Note: the PDK is modified. The flow below ran on IHP SG13G2 with a modified .lib file, in which the cells' delays, pin capacitances and power were randomly rescaled. The results are therefore not those of the original IHP SG13G2. The other PDK files (.lef, .gds, wire RC) are unchanged.

===== config.mk =====
export PLATFORM = ihp-sg13g2
export DESIGN_NAME = param_delay_line
export DESIGN_NICKNAME = d
export VERILOG_FILES = /design/src/rtl/param_delay_line.sv
export SDC_FILE = /design/constraint.sdc
export NUM_CORES = 1
export LEC_CHECK = 0
export BUFFER_PORTS_ARGS = -buffer_cell sg13g2_buf_1
export CORE_AREA = 20 20 237 240
export DETAILED_ROUTE_END_ITERATION = 10
export DIE_AREA = 0 0 257 260
export LIB_FILES = /design/modified/sg13g2_stdcell_typ_1p20V_25C.lib
export PLACE_DENSITY = 0.74
export SETUP_SLACK_MARGIN = 0.02
export SYNTH_ARGS = -nofsm -noshare
export SYNTH_HDL_FRONTEND = slang
export SYNTH_SLANG_ARGS = --single-unit
export TNS_END_PERCENT = 10

===== constraint.sdc =====
create_clock -name clock -period 1.6 [get_ports clock]
set_input_delay 0.32 -clock clock [delete_from_list [all_inputs] [get_ports clock]]
set_output_delay 0.32 -clock clock [all_outputs]
set_load 0.1 [all_outputs]

===== src/rtl/param_delay_line.sv =====
// Programmable sample delay line: circular history buffer, fill-gated valid, clamped runtime delay.
// Latency = active delay D in accepted samples; in_valid=0 freezes everything, no backpressure.
module param_delay_line #(
    parameter int WIDTH       = 8,
    parameter int MAX_DEPTH   = 32,
    parameter int RESET_DELAY = 30,
    localparam int DW         = $clog2(MAX_DEPTH + 1)
) (
    input  logic             clock,
    input  logic             reset,
    input  logic [WIDTH-1:0] data,
    input  logic             in_valid,
    input  logic [DW-1:0]    delay,
    input  logic             delay_load,
    input  logic             flush,
    output logic [WIDTH-1:0] out,
    output logic             out_valid,
    output logic [DW-1:0]    fill_level
);
    localparam int PW = (MAX_DEPTH > 1) ? $clog2(MAX_DEPTH) : 1;
    localparam logic [PW-1:0] DEPTH_P = PW'(MAX_DEPTH);
    localparam logic [PW-1:0] LAST_P  = PW'(MAX_DEPTH - 1);
    localparam logic [DW-1:0] MAX_D   = DW'(MAX_DEPTH);
    localparam logic [DW-1:0] ONE_D   = DW'(1);

    typedef enum logic [1:0] {EMPTY, FILLING, RUNNING} state_t;

    state_t           state;
    logic [WIDTH-1:0] mem [MAX_DEPTH];
    logic [PW-1:0]    wptr;
    logic [PW-1:0]    back;
    logic [PW-1:0]    rd_ptr;
    logic [DW-1:0]    d;
    logic [DW-1:0]    new_d;
    logic [DW-1:0]    next_fill;
    logic [WIDTH-1:0] rd_data;
    logic             wr_en;
    logic             restart;

    always_comb begin
        new_d = delay;
        if (delay == '0)
            new_d = ONE_D;
        else if (delay > MAX_D)
            new_d = MAX_D;
        // The sample D-1 advances back; D-1 < MAX_DEPTH so it is never overwritten yet.
        back   = PW'(d - ONE_D);
        rd_ptr = wptr - back;
        if (wptr < back)
            rd_ptr = wptr - back + DEPTH_P;
        rd_data   = (d == ONE_D) ? data : mem[rd_ptr];
        next_fill = (state == RUNNING) ? d : fill_level + ONE_D;
        restart   = flush | delay_load;
        wr_en     = in_valid & ~flush;
    end

    always_ff @(posedge clock) begin
        if (wr_en)
            mem[wptr] <= data;
    end

    always_ff @(posedge clock or posedge reset) begin
        if (reset) begin
            state      <= EMPTY;
            out        <= '0;
            out_valid  <= 1'b0;
            fill_level <= '0;
            d          <= DW'(RESET_DELAY);
            wptr       <= '0;
        end else begin
            if (wr_en)
                wptr <= (wptr == LAST_P) ? '0 : wptr + PW'(1);
            if (restart) begin
                if (delay_load)
                    d <= new_d;
                out       <= '0;
                out_valid <= 1'b0;
                if (wr_en) begin
                    // Only reachable with delay_load and no flush: this sample is advance 0.
                    fill_level <= ONE_D;
                    if (new_d == ONE_D) begin
                        state     <= RUNNING;
                        out       <= data;
                        out_valid <= 1'b1;
                    end else begin
                        state <= FILLING;
                    end
                end else begin
                    state      <= EMPTY;
                    fill_level <= '0;
                end
            end else if (in_valid) begin
                fill_level <= next_fill;
                case (state)
                    EMPTY, FILLING: begin
                        if (next_fill == d) begin
                            state     <= RUNNING;
                            out       <= rd_data;
                            out_valid <= 1'b1;
                        end else begin
                            state <= FILLING;
                        end
                    end
                    RUNNING: out <= rd_data;
                    default: state <= EMPTY;
                endcase
            end
        end
    end
endmodule


===== ihp-sg13g2_excerpts/config.mk =====
# Some lines of ihp-sg13g2/config.mk
# The design's config.mk overrides what is set with ?=.
export DONT_USE_CELLS += \
sg13g2_lgcp_1 \
sg13g2_sighold \
sg13g2_slgcp_1 \
sg13g2_dfrbp_2
export MIN_ROUTING_LAYER    ?= Metal2
export MAX_ROUTING_LAYER    ?= Metal5

===== ihp-sg13g2_excerpts/tech.lef =====
# Some lines of ihp-sg13g2/lef/sg13g2_tech.lef
LAYER Metal2
  TYPE ROUTING ;
  DIRECTION VERTICAL ;
  PITCH 0.48 ;
  WIDTH 0.20 ;
END Metal2
LAYER Metal3
  TYPE ROUTING ;
  DIRECTION HORIZONTAL ;
  PITCH 0.42 ;
  WIDTH 0.20 ;
END Metal3
LAYER Metal4
  TYPE ROUTING ;
  DIRECTION VERTICAL ;
  PITCH 0.48 ;
  WIDTH 0.20 ;
END Metal4
LAYER Metal5
  TYPE ROUTING ;
  DIRECTION HORIZONTAL ;
  PITCH 0.42 ;
  WIDTH 0.20 ;
END Metal5
# Some lines of ihp-sg13g2/lef/sg13g2_stdcell.lef
SITE CoreSite
  CLASS CORE ;
  SIZE 0.48 BY 3.78 ;
END CoreSite

===== ihp-sg13g2_excerpts/setRC.tcl =====
# Some lines of ihp-sg13g2/setRC.tcl
# Resistance in kohm and capacitance in pF, per um of wire. Final timing uses extracted values instead.
set_layer_rc -layer Metal2 -resistance 2.53519E-03 -capacitance 1.69121E-04
set_layer_rc -layer Metal3 -resistance 1.54329E-03 -capacitance 1.82832E-04
set_layer_rc -layer Metal4 -resistance 6.31424E-04 -capacitance 1.66454E-04
set_layer_rc -layer Metal5 -resistance 6.84051E-04 -capacitance 8.57431E-05
set_wire_rc -signal -resistance 2.07259E-03 -capacitance 1.73072E-04
set_wire_rc -clock -resistance 2.48603E-03 -capacitance 1.44812E-04

===== ihp-sg13g2_excerpts/modified/cells.lib =====
/* Modified .lib (not the original IHP SG13G2 values) */
/* An excerpt, not the whole library; the values are the modified ones that the flow read. It holds,
   for a selection of cell families, the type with the most instances after synthesis of run 1. Some
   cells of the worst setup path after synthesis of run 1 are included. Delay tables are given for
   some arcs of that path, cut to the rows and columns near its slews and loads. Where several
   tables fit an arc's edges, the slowest sets its delay; tables that set no delay on this path are
   left out. Further tables are examples, with their first few index points only. Everything else is
   left out. */
/* /design/modified/sg13g2_stdcell_typ_1p20V_25C.lib (modified) */
library (sg13g2_stdcell_typ_1p20V_25C) {
  delay_model : table_lookup;
  capacitive_load_unit (1,pf);
  leakage_power_unit : "1pW";
  time_unit : "1ns";
  voltage_unit : "1V";
  nom_voltage : 1.2;
  power_lut_template (POWER_7x7ds1) {
    variable_1 : input_transition_time;
    variable_2 : total_output_net_capacitance;
  }
  lu_table_template (TIMING_DELAY_7x7ds1) {
    variable_1 : input_net_transition;
    variable_2 : total_output_net_capacitance;
  }
  power_lut_template (passive_POWER_7x1ds1) {
    variable_1 : input_transition_time;
  }
  cell (sg13g2_a21o_1) {
    area : 12.7008;
    pin (X) {
      direction : "output";
      function : "((A1*A2)+B1)";
      timing () {
        related_pin : "A1";
        timing_sense : positive_unate;
        timing_type : combinational;
        when : "!B1";
        cell_rise (TIMING_DELAY_7x7ds1) {
          index_1 ("0.0966, 0.174, 0.3294");
          index_2 ("0.001, 0.0234");
          values ( \
            "0.0851494, 0.136845", \
            "0.103709, 0.156224", \
            "0.131046, 0.18456" \
          );
        }
      }
    }
    pin (A1) {
      direction : "input";
      capacitance : 0.00285346;
    }
    pin (A2) {
      direction : "input";
      capacitance : 0.00294771;
    }
    pin (B1) {
      direction : "input";
      capacitance : 0.00276321;
    }
  }
  cell (sg13g2_a21oi_1) {
    area : 9.072;
    cell_leakage_power : 74.41;
    pin (Y) {
      direction : "output";
      function : "!((A1*A2)+B1)";
    }
    pin (A1) {
      direction : "input";
      capacitance : 0.00316462;
    }
    pin (A2) {
      direction : "input";
      capacitance : 0.00320196;
    }
    pin (B1) {
      direction : "input";
      capacitance : 0.0030222;
    }
  }
  cell (sg13g2_and2_1) {
    area : 9.072;
    cell_leakage_power : 86.6943;
    pin (X) {
      direction : "output";
      function : "(A*B)";
    }
    pin (A) {
      direction : "input";
      capacitance : 0.00272054;
    }
    pin (B) {
      direction : "input";
      capacitance : 0.00271365;
    }
  }
  cell (sg13g2_and4_1) {
    area : 14.5152;
    pin (X) {
      direction : "output";
      function : "(A*B*C*D)";
      timing () {
        related_pin : "B";
        timing_sense : positive_unate;
        timing_type : combinational;
        cell_rise (TIMING_DELAY_7x7ds1) {
          index_1 ("0.0186, 0.0966");
          index_2 ("0.001, 0.0234");
          values ( \
            "0.12248, 0.202365", \
            "0.150764, 0.230923" \
          );
        }
      }
    }
    pin (A) {
      direction : "input";
      capacitance : 0.00253565;
    }
    pin (B) {
      direction : "input";
      capacitance : 0.0026705;
    }
    pin (C) {
      direction : "input";
      capacitance : 0.00266557;
    }
    pin (D) {
      direction : "input";
      capacitance : 0.00267409;
    }
  }
  cell (sg13g2_buf_1) {
    area : 7.2576;
    cell_leakage_power : 65.087;
    pin (X) {
      direction : "output";
      function : "A";
      timing () {
        related_pin : "A";
        timing_sense : positive_unate;
        timing_type : combinational;
        cell_rise (TIMING_DELAY_7x7ds1) {
          index_1 ("0.0186, 0.0966");
          index_2 ("0.001, 0.0234");
          values ( \
            "0.0377727, 0.0876394", \
            "0.0630605, 0.113413" \
          );
        }
      }
      internal_power () {
        related_pin : "A";
        rise_power (POWER_7x7ds1) {
          index_1 ("0.0186, 0.0966, 0.174");
          index_2 ("0.001, 0.0234, 0.039");
          values ( \
            "0.00485726, 0.00520576, 0.00519681", \
            "0.00462659, 0.00491224, 0.00497752", \
            "0.00465888, 0.00486843, 0.00487576" \
          );
        }
      }
    }
    pin (A) {
      direction : "input";
      capacitance : 0.00194652;
    }
  }
  cell (sg13g2_dfrbpq_1) {
    area : 48.9888;
    cell_leakage_power : 408.413;
    pin (Q) {
      direction : "output";
      function : "IQ";
      timing () {
        related_pin : "CLK";
        timing_sense : non_unate;
        timing_type : rising_edge;
        cell_rise (TIMING_DELAY_7x7ds1) {
          index_1 ("0.0186, 0.0966");
          index_2 ("0.0648, 0.108");
          values ( \
            "0.259291, 0.351339", \
            "0.288477, 0.380586" \
          );
        }
      }
    }
    pin (CLK) {
      direction : "input";
      capacitance : 0.00221574;
      internal_power () {
        rise_power (passive_POWER_7x1ds1) {
          index_1 ("0.0186, 0.0966, 0.174");
          values ( \
            "0.0150236, 0.0144983, 0.0145342" \
          );
        }
      }
    }
    pin (D) {
      direction : "input";
      capacitance : 0.0011357;
    }
    pin (RESET_B) {
      direction : "input";
      capacitance : 0.00406933;
    }
    ff (IQ,IQN) {
      clear : "RESET_B'";
      clocked_on : "CLK";
      next_state : "D";
    }
  }
  cell (sg13g2_inv_1) {
    area : 5.4432;
    cell_leakage_power : 33.3917;
    pin (Y) {
      direction : "output";
      function : "!(A)";
      timing () {
        related_pin : "A";
        timing_sense : negative_unate;
        timing_type : combinational;
        cell_rise (TIMING_DELAY_7x7ds1) {
          index_1 ("0.0186, 0.0966, 0.174");
          index_2 ("0.001, 0.0234, 0.039");
          values ( \
            "0.0187139, 0.0772562, 0.116605", \
            "0.0362484, 0.115915, 0.156831", \
            "0.045008, 0.146537, 0.192226" \
          );
        }
      }
    }
    pin (A) {
      direction : "input";
      capacitance : 0.00289612;
    }
  }
  cell (sg13g2_mux2_1) {
    area : 18.144;
    cell_leakage_power : 224.168;
    pin (X) {
      direction : "output";
      function : "(!S*A0)+(S*A1)";
      timing () {
        related_pin : "A0";
        timing_sense : positive_unate;
        timing_type : combinational;
        cell_rise (TIMING_DELAY_7x7ds1) {
          index_1 ("0.0186, 0.0966");
          index_2 ("0.001, 0.0234, 0.039");
          values ( \
            "0.0847611, 0.160528, 0.208152", \
            "0.122863, 0.198986, 0.246714" \
          );
        }
      }
      internal_power () {
        related_pin : "S";
        rise_power (POWER_7x7ds1) {
          index_1 ("0.0186, 0.0966, 0.174");
          index_2 ("0.001, 0.0234, 0.039");
          values ( \
            "0.00662604, 0.00690388, 0.00692396", \
            "0.00655936, 0.00682311, 0.00686574", \
            "0.00653659, 0.00674865, 0.00679362" \
          );
        }
      }
    }
    pin (A0) {
      direction : "input";
      capacitance : 0.00294738;
    }
    pin (A1) {
      direction : "input";
      capacitance : 0.00305769;
    }
    pin (S) {
      direction : "input";
      capacitance : 0.00535333;
    }
  }
  cell (sg13g2_nand2_1) {
    area : 7.2576;
    cell_leakage_power : 38.9979;
    pin (Y) {
      direction : "output";
      function : "!(A*B)";
      timing () {
        related_pin : "A";
        timing_sense : negative_unate;
        timing_type : combinational;
        cell_rise (TIMING_DELAY_7x7ds1) {
          index_1 ("0.0186, 0.0966");
          index_2 ("0.001, 0.0234");
          values ( \
            "0.0258985, 0.0990207", \
            "0.0498244, 0.147645" \
          );
        }
      }
    }
    pin (A) {
      direction : "input";
      capacitance : 0.0032611;
    }
    pin (B) {
      direction : "input";
      capacitance : 0.00336528;
    }
  }
  cell (sg13g2_nor2_1) {
    area : 7.2576;
    cell_leakage_power : 71.3142;
    pin (Y) {
      direction : "output";
      function : "!(A+B)";
      timing () {
        related_pin : "A";
        timing_sense : negative_unate;
        timing_type : combinational;
        cell_fall (TIMING_DELAY_7x7ds1) {
          index_1 ("0.0966, 0.174, 0.3294");
          index_2 ("0.001, 0.0234");
          values ( \
            "0.0622384, 0.149129", \
            "0.0804806, 0.19196", \
            "0.104896, 0.25658" \
          );
        }
      }
    }
    pin (A) {
      direction : "input";
      capacitance : 0.00261498;
    }
    pin (B) {
      direction : "input";
      capacitance : 0.00251039;
    }
  }
  cell (sg13g2_o21ai_1) {
    area : 9.072;
    cell_leakage_power : 82.316;
    pin (Y) {
      direction : "output";
      function : "!((A1+A2)*B1)";
      timing () {
        related_pin : "B1";
        timing_sense : negative_unate;
        timing_type : combinational;
        when : "(!A1 * A2)";
        cell_fall (TIMING_DELAY_7x7ds1) {
          index_1 ("0.0186, 0.0966");
          index_2 ("0.001, 0.0234");
          values ( \
            "0.0351124, 0.144234", \
            "0.0590165, 0.189641" \
          );
        }
      }
    }
    pin (A1) {
      direction : "input";
      capacitance : 0.0032704;
    }
    pin (A2) {
      direction : "input";
      capacitance : 0.00324038;
    }
    pin (B1) {
      direction : "input";
      capacitance : 0.00311334;
    }
  }
  cell (sg13g2_or2_1) {
    area : 9.072;
    cell_leakage_power : 109.15;
    pin (X) {
      direction : "output";
      function : "(A+B)";
      timing () {
        related_pin : "A";
        timing_sense : positive_unate;
        timing_type : combinational;
        cell_rise (TIMING_DELAY_7x7ds1) {
          index_1 ("0.0186, 0.0966, 0.174");
          index_2 ("0.001, 0.0234, 0.039");
          values ( \
            "0.069331, 0.150479, 0.203902", \
            "0.115042, 0.196834, 0.250322", \
            "0.144521, 0.227383, 0.28082" \
          );
        }
      }
    }
    pin (A) {
      direction : "input";
      capacitance : 0.00222187;
    }
    pin (B) {
      direction : "input";
      capacitance : 0.00206741;
    }
  }
  cell (sg13g2_tiehi) {
    area : 7.2576;
    cell_leakage_power : 33.6783;
    pin (L_HI) {
      direction : "output";
      function : "1";
    }
  }
  cell (sg13g2_xnor2_1) {
    area : 14.5152;
    cell_leakage_power : 185.029;
    pin (Y) {
      direction : "output";
      function : "!(A^B)";
      timing () {
        related_pin : "A";
        timing_sense : non_unate;
        timing_type : combinational;
        cell_fall (TIMING_DELAY_7x7ds1) {
          index_1 ("0.0186, 0.0966");
          index_2 ("0.001, 0.0234");
          values ( \
            "0.048929, 0.145142", \
            "0.0779281, 0.182338" \
          );
        }
      }
    }
    pin (A) {
      direction : "input";
      capacitance : 0.00640884;
    }
    pin (B) {
      direction : "input";
      capacitance : 0.00580067;
    }
  }
}

Results with the modified .lib:
==> Word-level counts from Yosys, hierarchy flattened <==
Memories as Yosys holds them, arrays and structs flattened.
Index checks and enable logic that the tools add are counted.
W data, S select, Z words.
{ "totals": {"wordCells": 62, "register_bits": 28, "memories": 1, "out_inout_bits": 15, "inputBits": 19, "ram_bits": 256} }
{ "classes": {"n_mux": 28, "reduce_logical": 11, "add_sub_neg": 4, "eq_ne": 8, "bitwise_logic": 3, "order_cmp": 1} }
{ "mem_list": {"columns": ["name", "depth", "width", "read_ports", "rd_ports_with_merged_regs", "write_ports", "line_no", "source"], "rows": [
  ["mem", 32, 8, 1, 0, 1, "29", "logic [WIDTH-1:0] mem [MAX_DEPTH];"]
]} }
{ "op_table": {"columns": ["operator", "n"], "rows": [
  ["$mux W8", 6],
  ["$mux W6", 5],
  ["$pmux W8 S2", 1],
  ["$eq A6 B1 Y1 const B", 2],
  ["$mux W2", 5],
  ["$mux W1", 9],
  ["$add A6 B1 Y6 const B", 1],
  ["$eq A6 B6 Y1", 1],
  ["$gt A6 B6 Y1 const B", 1],
  ["$logic_not A6 Y1", 1],
  ["$reduce_and A3 Y1", 2],
  ["$reduce_bool A2 Y1", 3],
  ["$add A5 B1 Y5 const B", 1],
  ["$eq A5 B5 Y1 const B", 1],
  ["$mux W5", 1],
  ["$sub A5 B1 Y5 const B", 1],
  ["$sub A5 B5 Y5", 1],
  ["$pmux W2 S2", 1],
  ["$reduce_and A2 Y1", 2],
  ["$ne A3 B3 Y1 const B", 1],
  ["$reduce_bool A3 Y1", 1],
  ["$eq A2 B1 Y1 const B", 1],
  ["$eq A2 B2 Y1 const B", 1],
  ["$logic_not A2 Y1", 1],
  ["5 further kinds", 5]
]} }

==> Logic depth before layout (Yosys ltp) <==
Gate-level depths: netlist of run 1.
An unclocked memory read counts as a cell.
{ "depth": {"depth_word": 8, "ltp_mapped": 11, "depth_no_buf": 8} }

==> Worst setup path before layout of run 1 <==
OpenSTA, ideal clock, no wires.
{ "synth_path": {"path_type": "reg2reg", "startpoint": "reg fill_level[1]", "endpoint": "reg out[1]", "arrival_ns": 1.415, "path_slack_ns": 0.085, "period_less_slack_ns": 1.515, "n_path_buf": 3, "setup_time_ns": 0.099, "t_required_ns": 1.501, "stages_incl_launch_ff": 12, "path_cell_list": "dfrbpq_1 -> buf_2 -> and4_1 -> buf_1 -> xnor2_1 -> nor3_1 -> nor2_1 -> nor2_1 -> a21o_1 -> buf_2 -> o21ai_1 -> o21ai_1"} }
{ "synth_between": {"elab_chain_len": 5} }
{ "synth_lines": {"columns": ["item", "line_no", "source"], "rows": [
  ["start, declared", "18", "output logic [DW-1:0] fill_level"],
  ["start signal, assigned", "93", "fill_level <= next_fill;"],
  ["$add A6 B1 Y6", "52", "next_fill = (state == RUNNING) ? d : fill_level + ONE_D;"],
  ["$mux W6", "52", null],
  ["$eq A6 B6 Y1", "96", "if (next_fill == d) begin"],
  ["$ne A3 B3 Y1 (no line)", null, null],
  ["$reduce_and A3 Y1 (no line)", null, null],
  ["end signal, assigned", "83", "out <= data;"],
  ["end signal, assigned", "98", "out <= rd_data;"],
  ["end signal, assigned", "104", "RUNNING: out <= rd_data;"],
  ["end, declared", "16", "output logic [WIDTH-1:0] out,"]
]} }
Every way passes these cells.
A chain may end at the register's enable or synchronous reset.

==> Final worst setup path of run 1 <==
{ "layout_path": {"startpoint": "reg wptr[1]", "endpoint": "reg out[5]"} }
{ "layout_between": {"elab_chain_len": 7} }
{ "layout_lines": {"columns": ["item", "line_no", "source"], "rows": [
  ["start, declared", "30", "logic [PW-1:0] wptr;"],
  ["start signal, assigned", "72", "wptr <= (wptr == LAST_P) ? '0 : wptr + PW'(1);"],
  ["$sub A5 B5 Y5 (*)", "48, 50", null],
  ["$mem_v2 Z32 W8 (*)", null, null],
  ["$mux W8 (*)", "51", "rd_data = (d == ONE_D) ? data : mem[rd_ptr];"],
  ["$mux W8", "96", null],
  ["$pmux W8 S2 (*)", "94", "case (state)"],
  ["$mux W8 (*)", "92", "end else if (in_valid) begin"],
  ["$mux W8 (*)", "73", "if (restart) begin"]
]} }
Mark *: on every way between the ends. The rest lies on a longest branch, timed or not. The select of a mux whose other input is x is not followed.

==> The excerpt's cells in the synthesized netlist of run 1 <==
{ "synth_cells_by_type": {"columns": ["cell", "n", "total_area_um2"], "rows": [
  ["mux2_1", 297, 5388.8],
  ["dfrbpq_1", 284, 13912.8],
  ["buf_1", 92, 667.7],
  ["nor2_1", 85, 616.9],
  ["o21ai_1", 43, 390.1],
  ["a21oi_1", 37, 335.7],
  ["nand2_1", 25, 181.4],
  ["inv_1", 22, 119.8],
  ["xnor2_1", 10, 145.2],
  ["a21o_1", 7, 88.9],
  ["or2_1", 6, 54.4],
  ["and2_1", 3, 27.2],
  ["and4_1", 1, 14.5],
  ["tiehi", 1, 7.3],
  ["types not in the excerpt (20)", 212, 3550.2],
  ["total", 1125, 25500.8]
]} }

==> Slew, load and delay along the worst setup path after synthesis of run 1 <==
OpenSTA, ideal clock, no wires.
{ "synth_launch": {"path_type": "reg2reg", "launch_clock_arrival_ns": 0.0000} }
{ "synth_path_arcs": {"columns": ["cell", "pins", "edges", "input_transition_ns", "fanout", "output_load_pF", "arc_delay_ns"], "rows": [
  ["dfrbpq_1", "CLK to Q", "rise to rise", 0.0000, 2, 0.1023, 0.3322],
  ["buf_2", "A to X", "rise to rise", 0.3229, 7, 0.0252, 0.1459],
  ["and4_1", "B to X", "rise to rise", 0.0539, 1, 0.0020, 0.1388],
  ["buf_1", "A to X", "rise to rise", 0.0374, 4, 0.0165, 0.0786],
  ["xnor2_1", "A to Y", "rise to fall", 0.0583, 1, 0.0024, 0.0701],
  ["nor3_1", "C to Y", "fall to rise", 0.0392, 2, 0.0060, 0.1286],
  ["nor2_1", "A to Y", "rise to fall", 0.1415, 1, 0.0024, 0.0794],
  ["nor2_1", "B to Y", "fall to rise", 0.0502, 4, 0.0117, 0.1335],
  ["a21o_1", "A1 to X", "rise to rise", 0.1418, 1, 0.0023, 0.0990],
  ["buf_2", "A to X", "rise to rise", 0.0210, 8, 0.0256, 0.0722],
  ["o21ai_1", "B1 to Y", "rise to fall", 0.0478, 1, 0.0031, 0.0548],
  ["o21ai_1", "A2 to Y", "fall to rise", 0.0514, 1, 0.0011, 0.0825]
]} }
{ "synth_path_end": {"arrival_ns": 1.4154, "t_required_ns": 1.5005, "path_slack_ns": 0.0851} }

Results with the modified .lib:
==> results by group, run 1 <==
Run status
  – Status: finished, final reports clean

Timing
  – Final Cycle Share: 96.88%
  – Worst-Margin Slew: 0.3280 ns
  – Tmin final: 1.550 ns
  – Hold Violations, Final: 0
  – RSZ-0062 raised after global routing: true
  – Fmax: 0.6451 GHz
  – Max-fanout violation count: 0
  – Setup Viol. Count Final: 0
  – Slew headroom: 86.92%
  – Clock Skew: 0.008741 ns
  – Final slew viol count: 0
  – Final Worst Setup Slack: 0.04990 ns

Drt
  – Wire length per cell: 31.40 microns
  – Number of vias per cell: 6.232
  – Initial DRC Count: 515
  – WL final: 47,980 microns
  – Metal3 WL post-DR: 21,300 microns
  – Antenna-violating nets left: 0
  – WL Metal2: 24,800 microns
  – DR WL Metal4: 1862 microns
  – # DRC: 0
  – Highest routed metal layer: Metal5
  – Via count: 9,522
  – TritonRoute pass-1 iters: 4

Worst hold path
  – Hold Crit Start: delay[4]
  – Worst Hold Class: input port to flop
  – Hold depth: 2
  – Hold Crit Endpoint: d[4]

Clock tree
  – Root Driver: buf_8
  – Clock-pin slew on the worst setup and hold paths: 0.02 ns
  – CTS Buffer Depth: 3
  – Num CTS Buffers: 45
  – Post-cts hold buffer count: 0
  – Clock Latency Late Sink: 0.22 ns
  – TritonCTS clock tree: built
  – Htree depth: 3
  – # clock sinks: 284

Synthesis
  – Register bit total from synthesis: 284
  – Cell Area, Synth: 0.02550 sq mm
  – Mean post-synth cell area: 22.67 sq um
  – Main synth FF type: dfrbpq_1
  – Synthesized instance count: 1,125
  – Yosys warns: 1
  – Seq/Total Area, Yosys: 54.56%
  – Netlist cell types: 34

Critical path
  – R2R Setup Slk: 0.05 ns
  – Reg-to-reg critical path endpoint: out[5]
  – Crit path max-delay cell type: nor4_2
  – Critical path capture point type: flop
  – Critical Path AT: 1.66 ns
  – Critical path class: flop to flop
  – Nature of the critical path startpoint: flop
  – Biggest cell delay along the critical path: 0.20 ns
  – Crit path cell chain: or2_1 -> mux2_1 -> xor2_1 -> buf_4 -> buf_2 -> buf_1 -> nor4_2 -> buf_1 -> a21oi_1 -> a21oi_2 -> a221oi_1 -> o21ai_1
  – Crit path from: wptr[1]
  – CP top delay family: buffers and inverters
  – CP bufs+invs: 4
  – Reg-to-reg startpoint: wptr[1]
  – CP required: 1.71 ns
  – CP most frequent cell: buf_1
  – CP Max Fanout: 6
  – Levels on crit path: 12
  – Reg2reg path depth: 12

Floorplan
  – Core area: 0.04664 sq mm
  – Die footprint: 0.06682 sq mm
  – Die Y: 260 microns
  – Io pins: 34
  – Cell row count: 57
  – Chip width: 257 microns
  – Num tapcells: 0
  – Starting density of the core: 54.67%

Final layout
  – Fin util: 65.05%
  – Commonest cells after routing, fill and taps aside: 295 x mux2_1, 284 x dfrbpq_1, 256 x tiehi
  – Final Cell Area: 0.03034 sq mm
  – Non-Filler Instances: 1,528
  – Layout cell share with drive strength beyond 1: 10.01%
  – Number of antenna cells inserted: 0
  – Most common cell after layout, fill and taps aside: mux2_1
  – Synth-to-layout area growth: 18.98%
  – Nets@finish: 1,544

Global route
  – Pin count of the biggest net entering global routing: 9
  – Gr ovfl total: 0
  – First-pass GRT wire length: 71,650 microns
  – Global Route Usage Sum: 9.266%
  – Number of global-route vias before repair: 9,800
  – Initial antenna violation count: 0

Placed design
  – GPL Wtd Cong: 0.4864
  – Dpl cells: 1,473
  – Dpl cell area: 0.02795 sq mm
  – IO Port Bufs: 33
  – Placed wire-length estimate: 36,040 microns
  – Pre-CTS setup slack: -0.008293 ns

Pwr
  – Max VDD drop: 7.896 mV
  – Pleak: 774.9 nW
  – Sw Ratio: 20.32%
  – PwrDens: 1010 mW/mm^2
  – Switching power total: 6.228 mW
  – Clock Power Share: 17.3%
  – Internal power: 24.42 mW
  – Sequential share of power: 58.4%
  – Pwr Total: 30.65 mW
  – Combinational group share of total power: 24.3%

Flow run
  – # Max-Cap Violations: 0
## worst max path at each step
stage               endpoint  slack, ns
detailed placement    out[4]     -0.008
finish                out[5]       0.05
floorplan             out[1]       0.09
global route          out[5]      -0.05
CTS                   out[3]       0.02
global placement      out[4]       0.03
## through the flow
step / TNS (ns) / hold slack (ns)
2_1_floorplan: 0 / 0.2565
3_3_place_gp: 0 / 0.2533
3_5_place_dp: -0.01165 / 0.2593
4_1_cts: 0 / 0.2177
5_1_grt: -0.1078 / 0.2175
6_report: 0 / 0.2369
## cell usage after synthesis (5+ instances only)
cell type / count / area [sq um]
a21o_1: 7 / 88.91
a21oi_1: 37 / 335.7
a221oi_1: 13 / 188.7
a22oi_1: 16 / 173.6
buf_1: 92 / 667.7
buf_2: 21 / 190.5
buf_4: 8 / 116.1
buf_8: 5 / 117.9
dfrbpq_1: 284 / 13910
inv_1: 22 / 119.8
mux2_1: 297 / 5389
mux4_1: 44 / 1677
nand2_1: 25 / 181.4
nand2b_1: 10 / 90.72
nand3_1: 16 / 145.2
nor2_1: 85 / 616.9
nor2b_1: 19 / 172.4
nor3_1: 24 / 217.7
nor4_1: 15 / 163.3
o21ai_1: 43 / 390.1
or2_1: 6 / 54.43
xnor2_1: 10 / 145.2
xor2_1: 9 / 130.6
## power by group through the flow
stage / logic [mW] / registers [mW] / clock network, mW
after floorplan: 5.22 / 17.6 / 0
after global placement: 6.67 / 17.9 / 0
after detailed placement: 6.78 / 18.0 / 0
after CTS: 6.85 / 17.9 / 5.34
after global routing: 7.96 / 18.1 / 5.60
final: 7.43 / 17.9 / 5.31
## sequential cells by signal, indices dropped and copies added (netlist names)
register and count:
mem 256, out_valid 1, wptr 5, out 8
fill_level 6, state 2, d 6
## repair_timing
action	CTS	global route
pin swaps	0	17
setup endpoints to repair	6	8
setup buffers	0	5
gates resized for setup	5	54
## final cells by class
type	instances	area (sq um)
Fill cell	2129	16300
Sequential cell	284	13910
Multi-Input combinational cell	692	10470
Clock buffer	50	2050
Timing Repair Buffer	224	1931
Tie cell	256	1858
Inverter	22	119.8
## per-layer routing
layer   vias up  GRT usage, %
Metal3      268         15.12
Metal2     4435         22.47
Metal5        -             0
Metal1     4817             -
Metal4        2        0.1730
## cells by family after synthesis
kind of cell	count (synthesis)	share of synthesized area, %
buffers and inverters	148	4.753
AOI/OAI and AO/OA	116	4.615
xor gates and xnor gates	19	1.081
and+or+nand+nor	216	7.257
muxes	341	27.71
DFF	284	54.56
other	1	0.02846
Note: power is estimated with default switching activity, not from simulation.
==> inputs of run 2 (changes only) <==
==> constraint.sdc (replaced) <==
create_clock -name clock -period 1.8 [get_ports clock]
set_input_delay 0.36 -clock clock [delete_from_list [all_inputs] [get_ports clock]]
set_output_delay 0.36 -clock clock [all_outputs]
set_load 0.1 [all_outputs]
Results with the modified .lib:
==> run 2 against run 1 <==
Wire length is 2.1% lower. Worst hold slack better by 0.023 ns. Total power is 13% lower. Largest cell class unchanged.
==> results by group, run 2 (synthesis gave the netlist of run 1 again) <==
Run status
  – Status: finished, final reports clean

Pwr
  – Switching power total: 5.435 mW (-13%)
  – Max VDD drop: 14.92 mV (+89%)
  – Internal power: 21.30 mW (-13%)
  – Sw Ratio: 20.33% (about the same)
  – Pleak: 796.9 nW (+2.8%)
  – Sequential share of power: 59.6% (+1.2 points)
  – Combinational group share of total power: 22.7% (-1.6 points)
  – Clock Power Share: 17.7% (+0.4 points)
  – PwrDens: 897.8 mW/mm^2 (-11%)

Final layout
  – Reg with most FFs: mem
  – Layout cell share with drive strength beyond 1: 6.040% (-4.0 points)
  – Most common cell after layout, fill and taps aside: mux2_1
  – Max FFs per register: 256 (unchanged)
  – Regs by FF count: mem: 256 flops, out: 8 flops
  – Nets@finish: 1,506 (-2.5%)
  – Commonest cells after routing, fill and taps aside: 297 x mux2_1, 283 x dfrbpq_1, 256 x tiehi
  – Synth-to-layout area growth: 16.78%
  – Number of antenna cells inserted: 0 (unchanged)
  – Non-Filler Instances: 1,490 (-2.5%)

Clock tree
  – TritonCTS clock tree: built
  – Clock-pin slew on the worst setup and hold paths: 0.02 ns (about the same)
  – Htree depth: 3 (unchanged)
  – Clock Latency Late Sink: 0.21 ns (about the same)
  – # clock sinks: 284 (unchanged)
  – Setup Fix Bufs, Post-CTS: 0 (unchanged)
  – Num CTS Buffers: 45 (unchanged)
  – Root Driver: buf_8
  – CTS Buffer Depth: 3 (unchanged)

Timing
  – Hold Violations, Final: 0 (unchanged)
  – Setup Viol. Count Final: 0 (unchanged)
  – Slew headroom: 86.88% (about the same)
  – Tmin final: 1.735 ns (+0.1847 ns)
  – RSZ-0062 raised after global routing: true
  – Fmax: 0.5764 GHz (-11%)
  – Worst-Margin Slew: 0.3290 ns (+0.001030 ns)
  – Final Cycle Share: 96.38% (-0.50 points)
  – Clock Skew: 0.008757 ns (+0.00001516 ns)
  – Max-fanout violation count: 0 (unchanged)
  – Final slew viol count: 0 (unchanged)
  – Fin Hold WS: 0.2601 ns (+0.02320 ns)

Drt
  – # DRC: 0 (unchanged)
  – Number of vias per cell: 6.140 (-1.5%)
  – Wire length per cell: 31.52 microns (+0.39%)
  – WL final: 46,970 microns (-2.1%)
  – Antenna-violating nets left: 0 (unchanged)
  – TritonRoute pass-1 iters: 5 (+1)
  – Initial DRC Count: 518 (+0.58%)
  – Via count: 9,148 (-3.9%)

Floorplan
  – Cell row count: 57 (unchanged)
  – Core area: 0.04664 sq mm (unchanged)
  – Die footprint: 0.06682 sq mm (unchanged)
  – Io pins: 34 (unchanged)
  – Num tapcells: 0 (unchanged)
  – Starting density of the core: 54.67% (unchanged)
  – Chip width: 257 microns (unchanged)
  – Die Y: 260 microns (unchanged)

Critical path
  – CP bufs+invs: 2 (-2)
  – Critical Path AT: 1.85 ns (+0.19 ns)
  – CP required: 1.92 ns (+0.21 ns)
  – Crit path cell chain: or2_1 -> mux2_1 -> xor2_1 -> buf_2 -> buf_4 -> mux4_1 -> mux4_1 -> o21ai_1 -> o21ai_1
  – Critical path capture point type: flop
  – Critical path class: flop to flop
  – R2R Setup Slk: 0.07 ns (+0.02 ns)
  – Reg2reg path depth: 9 (-3)
  – Nature of the critical path startpoint: flop
  – CP Max Fanout: 7 (+1)
  – Reg-to-reg startpoint: d[1]
  – Crit path from: d[1]
  – Biggest cell delay along the critical path: 0.29 ns (+0.09 ns)
  – CP top delay family: multiplexers
  – Reg-to-reg critical path endpoint: out[6]
  – Crit path max-delay cell type: mux4_1

Global route
  – Pin count of the biggest net entering global routing: 9 (unchanged)
  – Global Route Usage Sum: 9.247% (-0.019 points)
  – Top Usage Layer GRT: Metal2
  – Gr ovfl total: 0 (unchanged)
  – Metal3 Use GR: 14.99% (-0.13 points)
  – First-pass GRT wire length: 71,250 microns (-0.55%)
  – Initial antenna violation count: 0 (unchanged)
  – Global Route Metal2 Usage: 22.67% (+0.20 points)
  – Metal4 Use GR: 0.05125% (-0.12 points)
  – Number of global-route vias before repair: 9,750 (-0.51%)

Placed design
  – Placed wire-length estimate: 35,120 microns (-2.5%)
  – GPL Wtd Cong: 0.4704 (-3.3%)
  – Dpl cells: 1,440 (-2.2%)
  – IO Port Bufs: 33 (unchanged)

Worst hold path
  – Hold Crit Start: state[1]
  – Hold depth: 2 (unchanged)
  – Worst Hold Class: flop to flop
  – Hold Crit Endpoint: state[1]

Flow run
  – # Max-Cap Violations: 0 (unchanged)
[run 2: cell count changes in the layout (fill, tap and decap cells not counted), moves of 3 or more]
cell / before / now
buf_1: 144 / 157
a21oi_2: 3 / 0
buf_4: 12 / 5
nor4_1: 9 / 13
buf_2: 63 / 23
a21oi_1: 34 / 37
buf_8: 14 / 11
nor4_2: 8 / 4
[run 2: timing repair]
action                     4_1_cts  5_1_grt
hold endpoints to repair         0        0
hold buffers                     0        0
setup endpoints to repair        3        7
gates resized for setup          4       14
pin swaps                        1        1
[run 2: worst min-delay path: stages (launching register included)]
cell and delay [ns]:
dfrbpq_1 0.15, inv_1 0.05, a21oi_1 0.04
[run 2: worst max path at each step]
| stage | to | slack, ns | cells past startpoint |
|---|---|---|---|
| finish | out[6] | 0.07 | 9 |
| global route | out[6] | 0.01 | 9 |
| CTS | out[2] | 0.009 | 10 |
| detailed placement | out[2] | -0.05 | 10 |
| global placement | out[2] | -0.05 | 10 |
| floorplan | mem[0][0] | 0.27 | 9 |
[run 2: metal layers]
metal / share of wire (%) / wire length (microns)
Metal2: 52 / 24560
Metal3: 44 / 20880
Metal4: 3.2 / 1514
Metal5: 0.011 / 5
[run 2: power by group through the flow]
stage | logic (mW) | clock network [mW] | registers (mW)
after floorplan | 4.64 | 0 | 15.7
after global placement | 5.81 | 0 | 15.9
after detailed placement | 5.89 | 0 | 16.0
after CTS | 5.94 | 4.75 | 15.9
after global routing | 6.50 | 4.99 | 16.1
final | 6.07 | 4.73 | 15.9
[run 2: cell type report]
class	instances	area, sq um
Sequential cell	284	13910
Clock buffer	50	2050
Tie cell	256	1858
Fill cell	2100	16860
Multi-Input combinational cell	692	10390
Inverter	22	119.8
Timing Repair Buffer	186	1444
[run 2: stage by stage]
stage               worst slack [ns]  TNS [ns]  util [%]  area (sq um)  power, mW
global route                 0.01487         0     63.85         29780      27.55
detailed placement          -0.05387  -0.09979     59.28         27650      21.89
global placement            -0.04802   -0.1252     59.28         27650      21.76
CTS                         0.008975         0     63.71         29720      26.63
finish                       0.06516         0     63.85         29780      26.74
floorplan                     0.2725         0         -         27350      20.31
==> inputs of run 3 (changes only) <==
--- a/config.mk
+++ b/config.mk
@@ -11,6 +11,7 @@
 export DIE_AREA = 0 0 257 260
 export LIB_FILES = /design/modified/sg13g2_stdcell_typ_1p20V_25C.lib
 export PLACE_DENSITY = 0.74
+export REMOVE_ABC_BUFFERS = 1
 export SETUP_SLACK_MARGIN = 0.02
 export SYNTH_ARGS = -nofsm -noshare
 export SYNTH_HDL_FRONTEND = slang
Results with the modified .lib:
==> run 3 against run 2 <==
Register-to-register slack better by 0.02 ns. Sequential share of layout area is 0.24 points lower. Clock power about the same. Final cell count grew 0.94%. Wire length decreased by 0.51%. Sequential cell count stayed put. Clock-buffer cell count is the same. First-iteration DRC count is 4.1% higher. Worst setup slack better by 0.023 ns. Critical path type unchanged. Largest power group unchanged. Highest routed layer unchanged.
==> results by group, run 3 (synthesis gave the netlist of run 1 again) <==
Critical path
  – Reg2reg path depth: 11 (+2)
  – CP required: 1.91 ns (about the same)
  – Critical Path AT: 1.82 ns (-0.03 ns)
  – CP Max Fanout: 8 (+1)
  – Nature of the critical path startpoint: flop
  – Critical path class: flop to flop
  – Critical path capture point type: flop

Pwr
  – PwrDens: 897.2 mW/mm^2 (about the same)
  – Pleak: 786.7 nW (-1.3%)
  – Pwr Total: 26.85 mW (+0.44%)
  – Max VDD drop: 13.63 mV (-8.7%)

Drt
  – WL final: 46,730 microns (-0.51%)
  – # DRC: 0 (unchanged)
  – Wire length per cell: 31.07 microns (-1.4%)
  – Initial DRC Count: 539 (+4.1%)
  – Number of vias per cell: 6.182 (+0.69%)
  – Via count: 9,298 (+1.6%)
  – TritonRoute pass-1 iters: 5 (unchanged)
  – Antenna-violating nets left: 0 (unchanged)

Timing
  – Clock Skew: 0.005337 ns (-0.003420 ns)
  – Final Worst Setup Slack: 0.08798 ns (+0.02283 ns)
  – Hold Violations, Final: 0 (unchanged)
  – Final Cycle Share: 95.11% (-1.3 points)
  – Setup Viol. Count Final: 0 (unchanged)
  – Fmax: 0.5841 GHz (+1.3%)
  – RSZ-0062 raised after global routing: true
  – Final slew viol count: 0 (unchanged)
  – Tmin final: 1.712 ns (-0.02283 ns)
  – Slew headroom: 86.57% (-0.31 points)
  – Max-fanout violation count: 0 (unchanged)
  – Worst-Margin Slew: 0.3367 ns (+0.007650 ns)

Worst hold path
  – Hold depth: 2 (unchanged)
  – Worst Hold Class: input port to flop

Floorplan
  – Cell row count: 57 (unchanged)
  – Io pins: 34 (unchanged)
  – Die footprint: 0.06682 sq mm (unchanged)
  – Core area: 0.04664 sq mm (unchanged)
  – Starting density of the core: 54.67% (unchanged)
  – Die Y: 260 microns (unchanged)
  – Num tapcells: 0 (unchanged)
  – Chip width: 257 microns (unchanged)

Flow run
  – # Max-Cap Violations: 0 (unchanged)

Clock tree
  – Htree depth: 3 (unchanged)
  – Root Driver: buf_8
  – TritonCTS clock tree: built
  – Clock Latency Late Sink: 0.21 ns (about the same)
  – Num CTS Buffers: 45 (unchanged)
  – # clock sinks: 284 (unchanged)
  – Clock-pin slew on the worst setup and hold paths: 0.02 ns (about the same)
  – Post-cts hold buffer count: 0 (unchanged)
  – CTS Buffer Depth: 3 (unchanged)

Final layout
  – Max FFs per register: 256 (unchanged)
  – Nets@finish: 1,520 (+0.93%)
  – Most common cell after layout, fill and taps aside: mux2_1
  – Commonest cells after routing, fill and taps aside: 297 x mux2_1, 284 x dfrbpq_1, 256 x tiehi
  – Layout cell share with drive strength beyond 1: 7.247% (+1.2 points)
  – Reg with most FFs: mem
  – Final Cell Area: 0.02993 sq mm (+0.51%)
  – FF+latch area: 0.01391 sq mm (about the same)
  – Synth-to-layout area growth: 17.37%
  – Multi-input logic area: 0.01043 sq mm (+0.37%)
  – Regs by FF count: mem: 256 flops, out: 8 flops
  – Number of antenna cells inserted: 0 (unchanged)
  – Fillers: 2,136 (+1.7%)

Placed design
  – Dpl cell area: 0.02772 sq mm (+0.24%)
  – Placed wire-length estimate: 34,260 microns (-2.5%)
  – Pre-CTS setup slack: 0.003873 ns (+0.05775 ns)
  – IO Port Bufs: 33 (unchanged)
  – GPL Wtd Cong: 0.4651 (-1.1%)

Run status
  – Status: finished, final reports clean

Global route
  – Gr ovfl total: 0 (unchanged)
  – Number of global-route vias before repair: 9,895 (+1.5%)
  – First-pass GRT wire length: 71,740 microns (+0.69%)
  – Pin count of the biggest net entering global routing: 9 (unchanged)
  – Global Route Usage Sum: 9.243% (about the same)
  – Initial antenna violation count: 0 (unchanged)
==> run 3: power by group <==
group	switching [mW]	internal, mW	total [mW]
combinational	3.11	3.11	6.22
sequential	0.712	15.2	15.9
clock	1.64	3.09	4.73
total	5.46	21.4	26.9
==> run 3: area by class of cell <==
| type | instances | area share (%) |
|---|---|---|
| clock buffer | 50 | 6.850 |
| inverter | 22 | 0.4001 |
| multi-input combinational | 692 | 34.85 |
| sequential | 284 | 46.48 |
| tie | 256 | 6.208 |
| timing repair buffer | 200 | 5.207 |
==> run 3: per-layer routing <==
metal | track usage (%) | routed length, microns
Metal2 | 22.72 | 24540
Metal3 | 14.88 | 20840
Metal4 | 0.1217 | 1324
Metal5 | 0 | 17
==> run 3: what timing repair did <==
action / in CTS / in global routing
endpoints found under the setup margin: 2 / 8
setup buffers: 4 / 5
gates cloned: 0 / 0
resized for setup: 0 / 16
pin swaps: 1 / 1
==> run 3: worst paths after layout <==
path / end / startpoint / slack [ns]
max in group asynchronous: wptr[4] / reset / 0.95
worst min register to register: state[1] / state[1] / 0.27
worst max-delay path: out[0] / wptr[0] / 0.09
worst max register to register: out[0] / wptr[0] / 0.09
worst min-delay path: d[3] / delay[3] / 0.26
min in group asynchronous: d[5] / reset / 0.45
==> run 3: metrics by stage <==
stage | utilization (%) | std cells | setup TNS (ns) | hold slack [ns]
6_report | 64.17 | 1504 | 0 | 0.2629
3_3_place_gp | 59.42 | 1445 | 0 | 0.2553
3_5_place_dp | 59.42 | 1445 | 0 | 0.2565
4_1_cts | 63.88 | 1499 | 0 | 0.2420
5_1_grt | 64.17 | 1504 | -0.008912 | 0.2451
2_1_floorplan | - | 1254 | -28.66 | 0.2350
==> run 3: worst max-delay path, stage by stage, from the launching register on <==
cell and delay, ns:
dfrbpq_1 0.20, nand2b_2 0.08, mux2_1 0.17, xor2_1 0.11
buf_2 0.09, buf_2 0.10, buf_4 0.11, buf_1 0.10
mux4_1 0.19, mux4_1 0.25, o21ai_1 0.13, o21ai_1 0.08
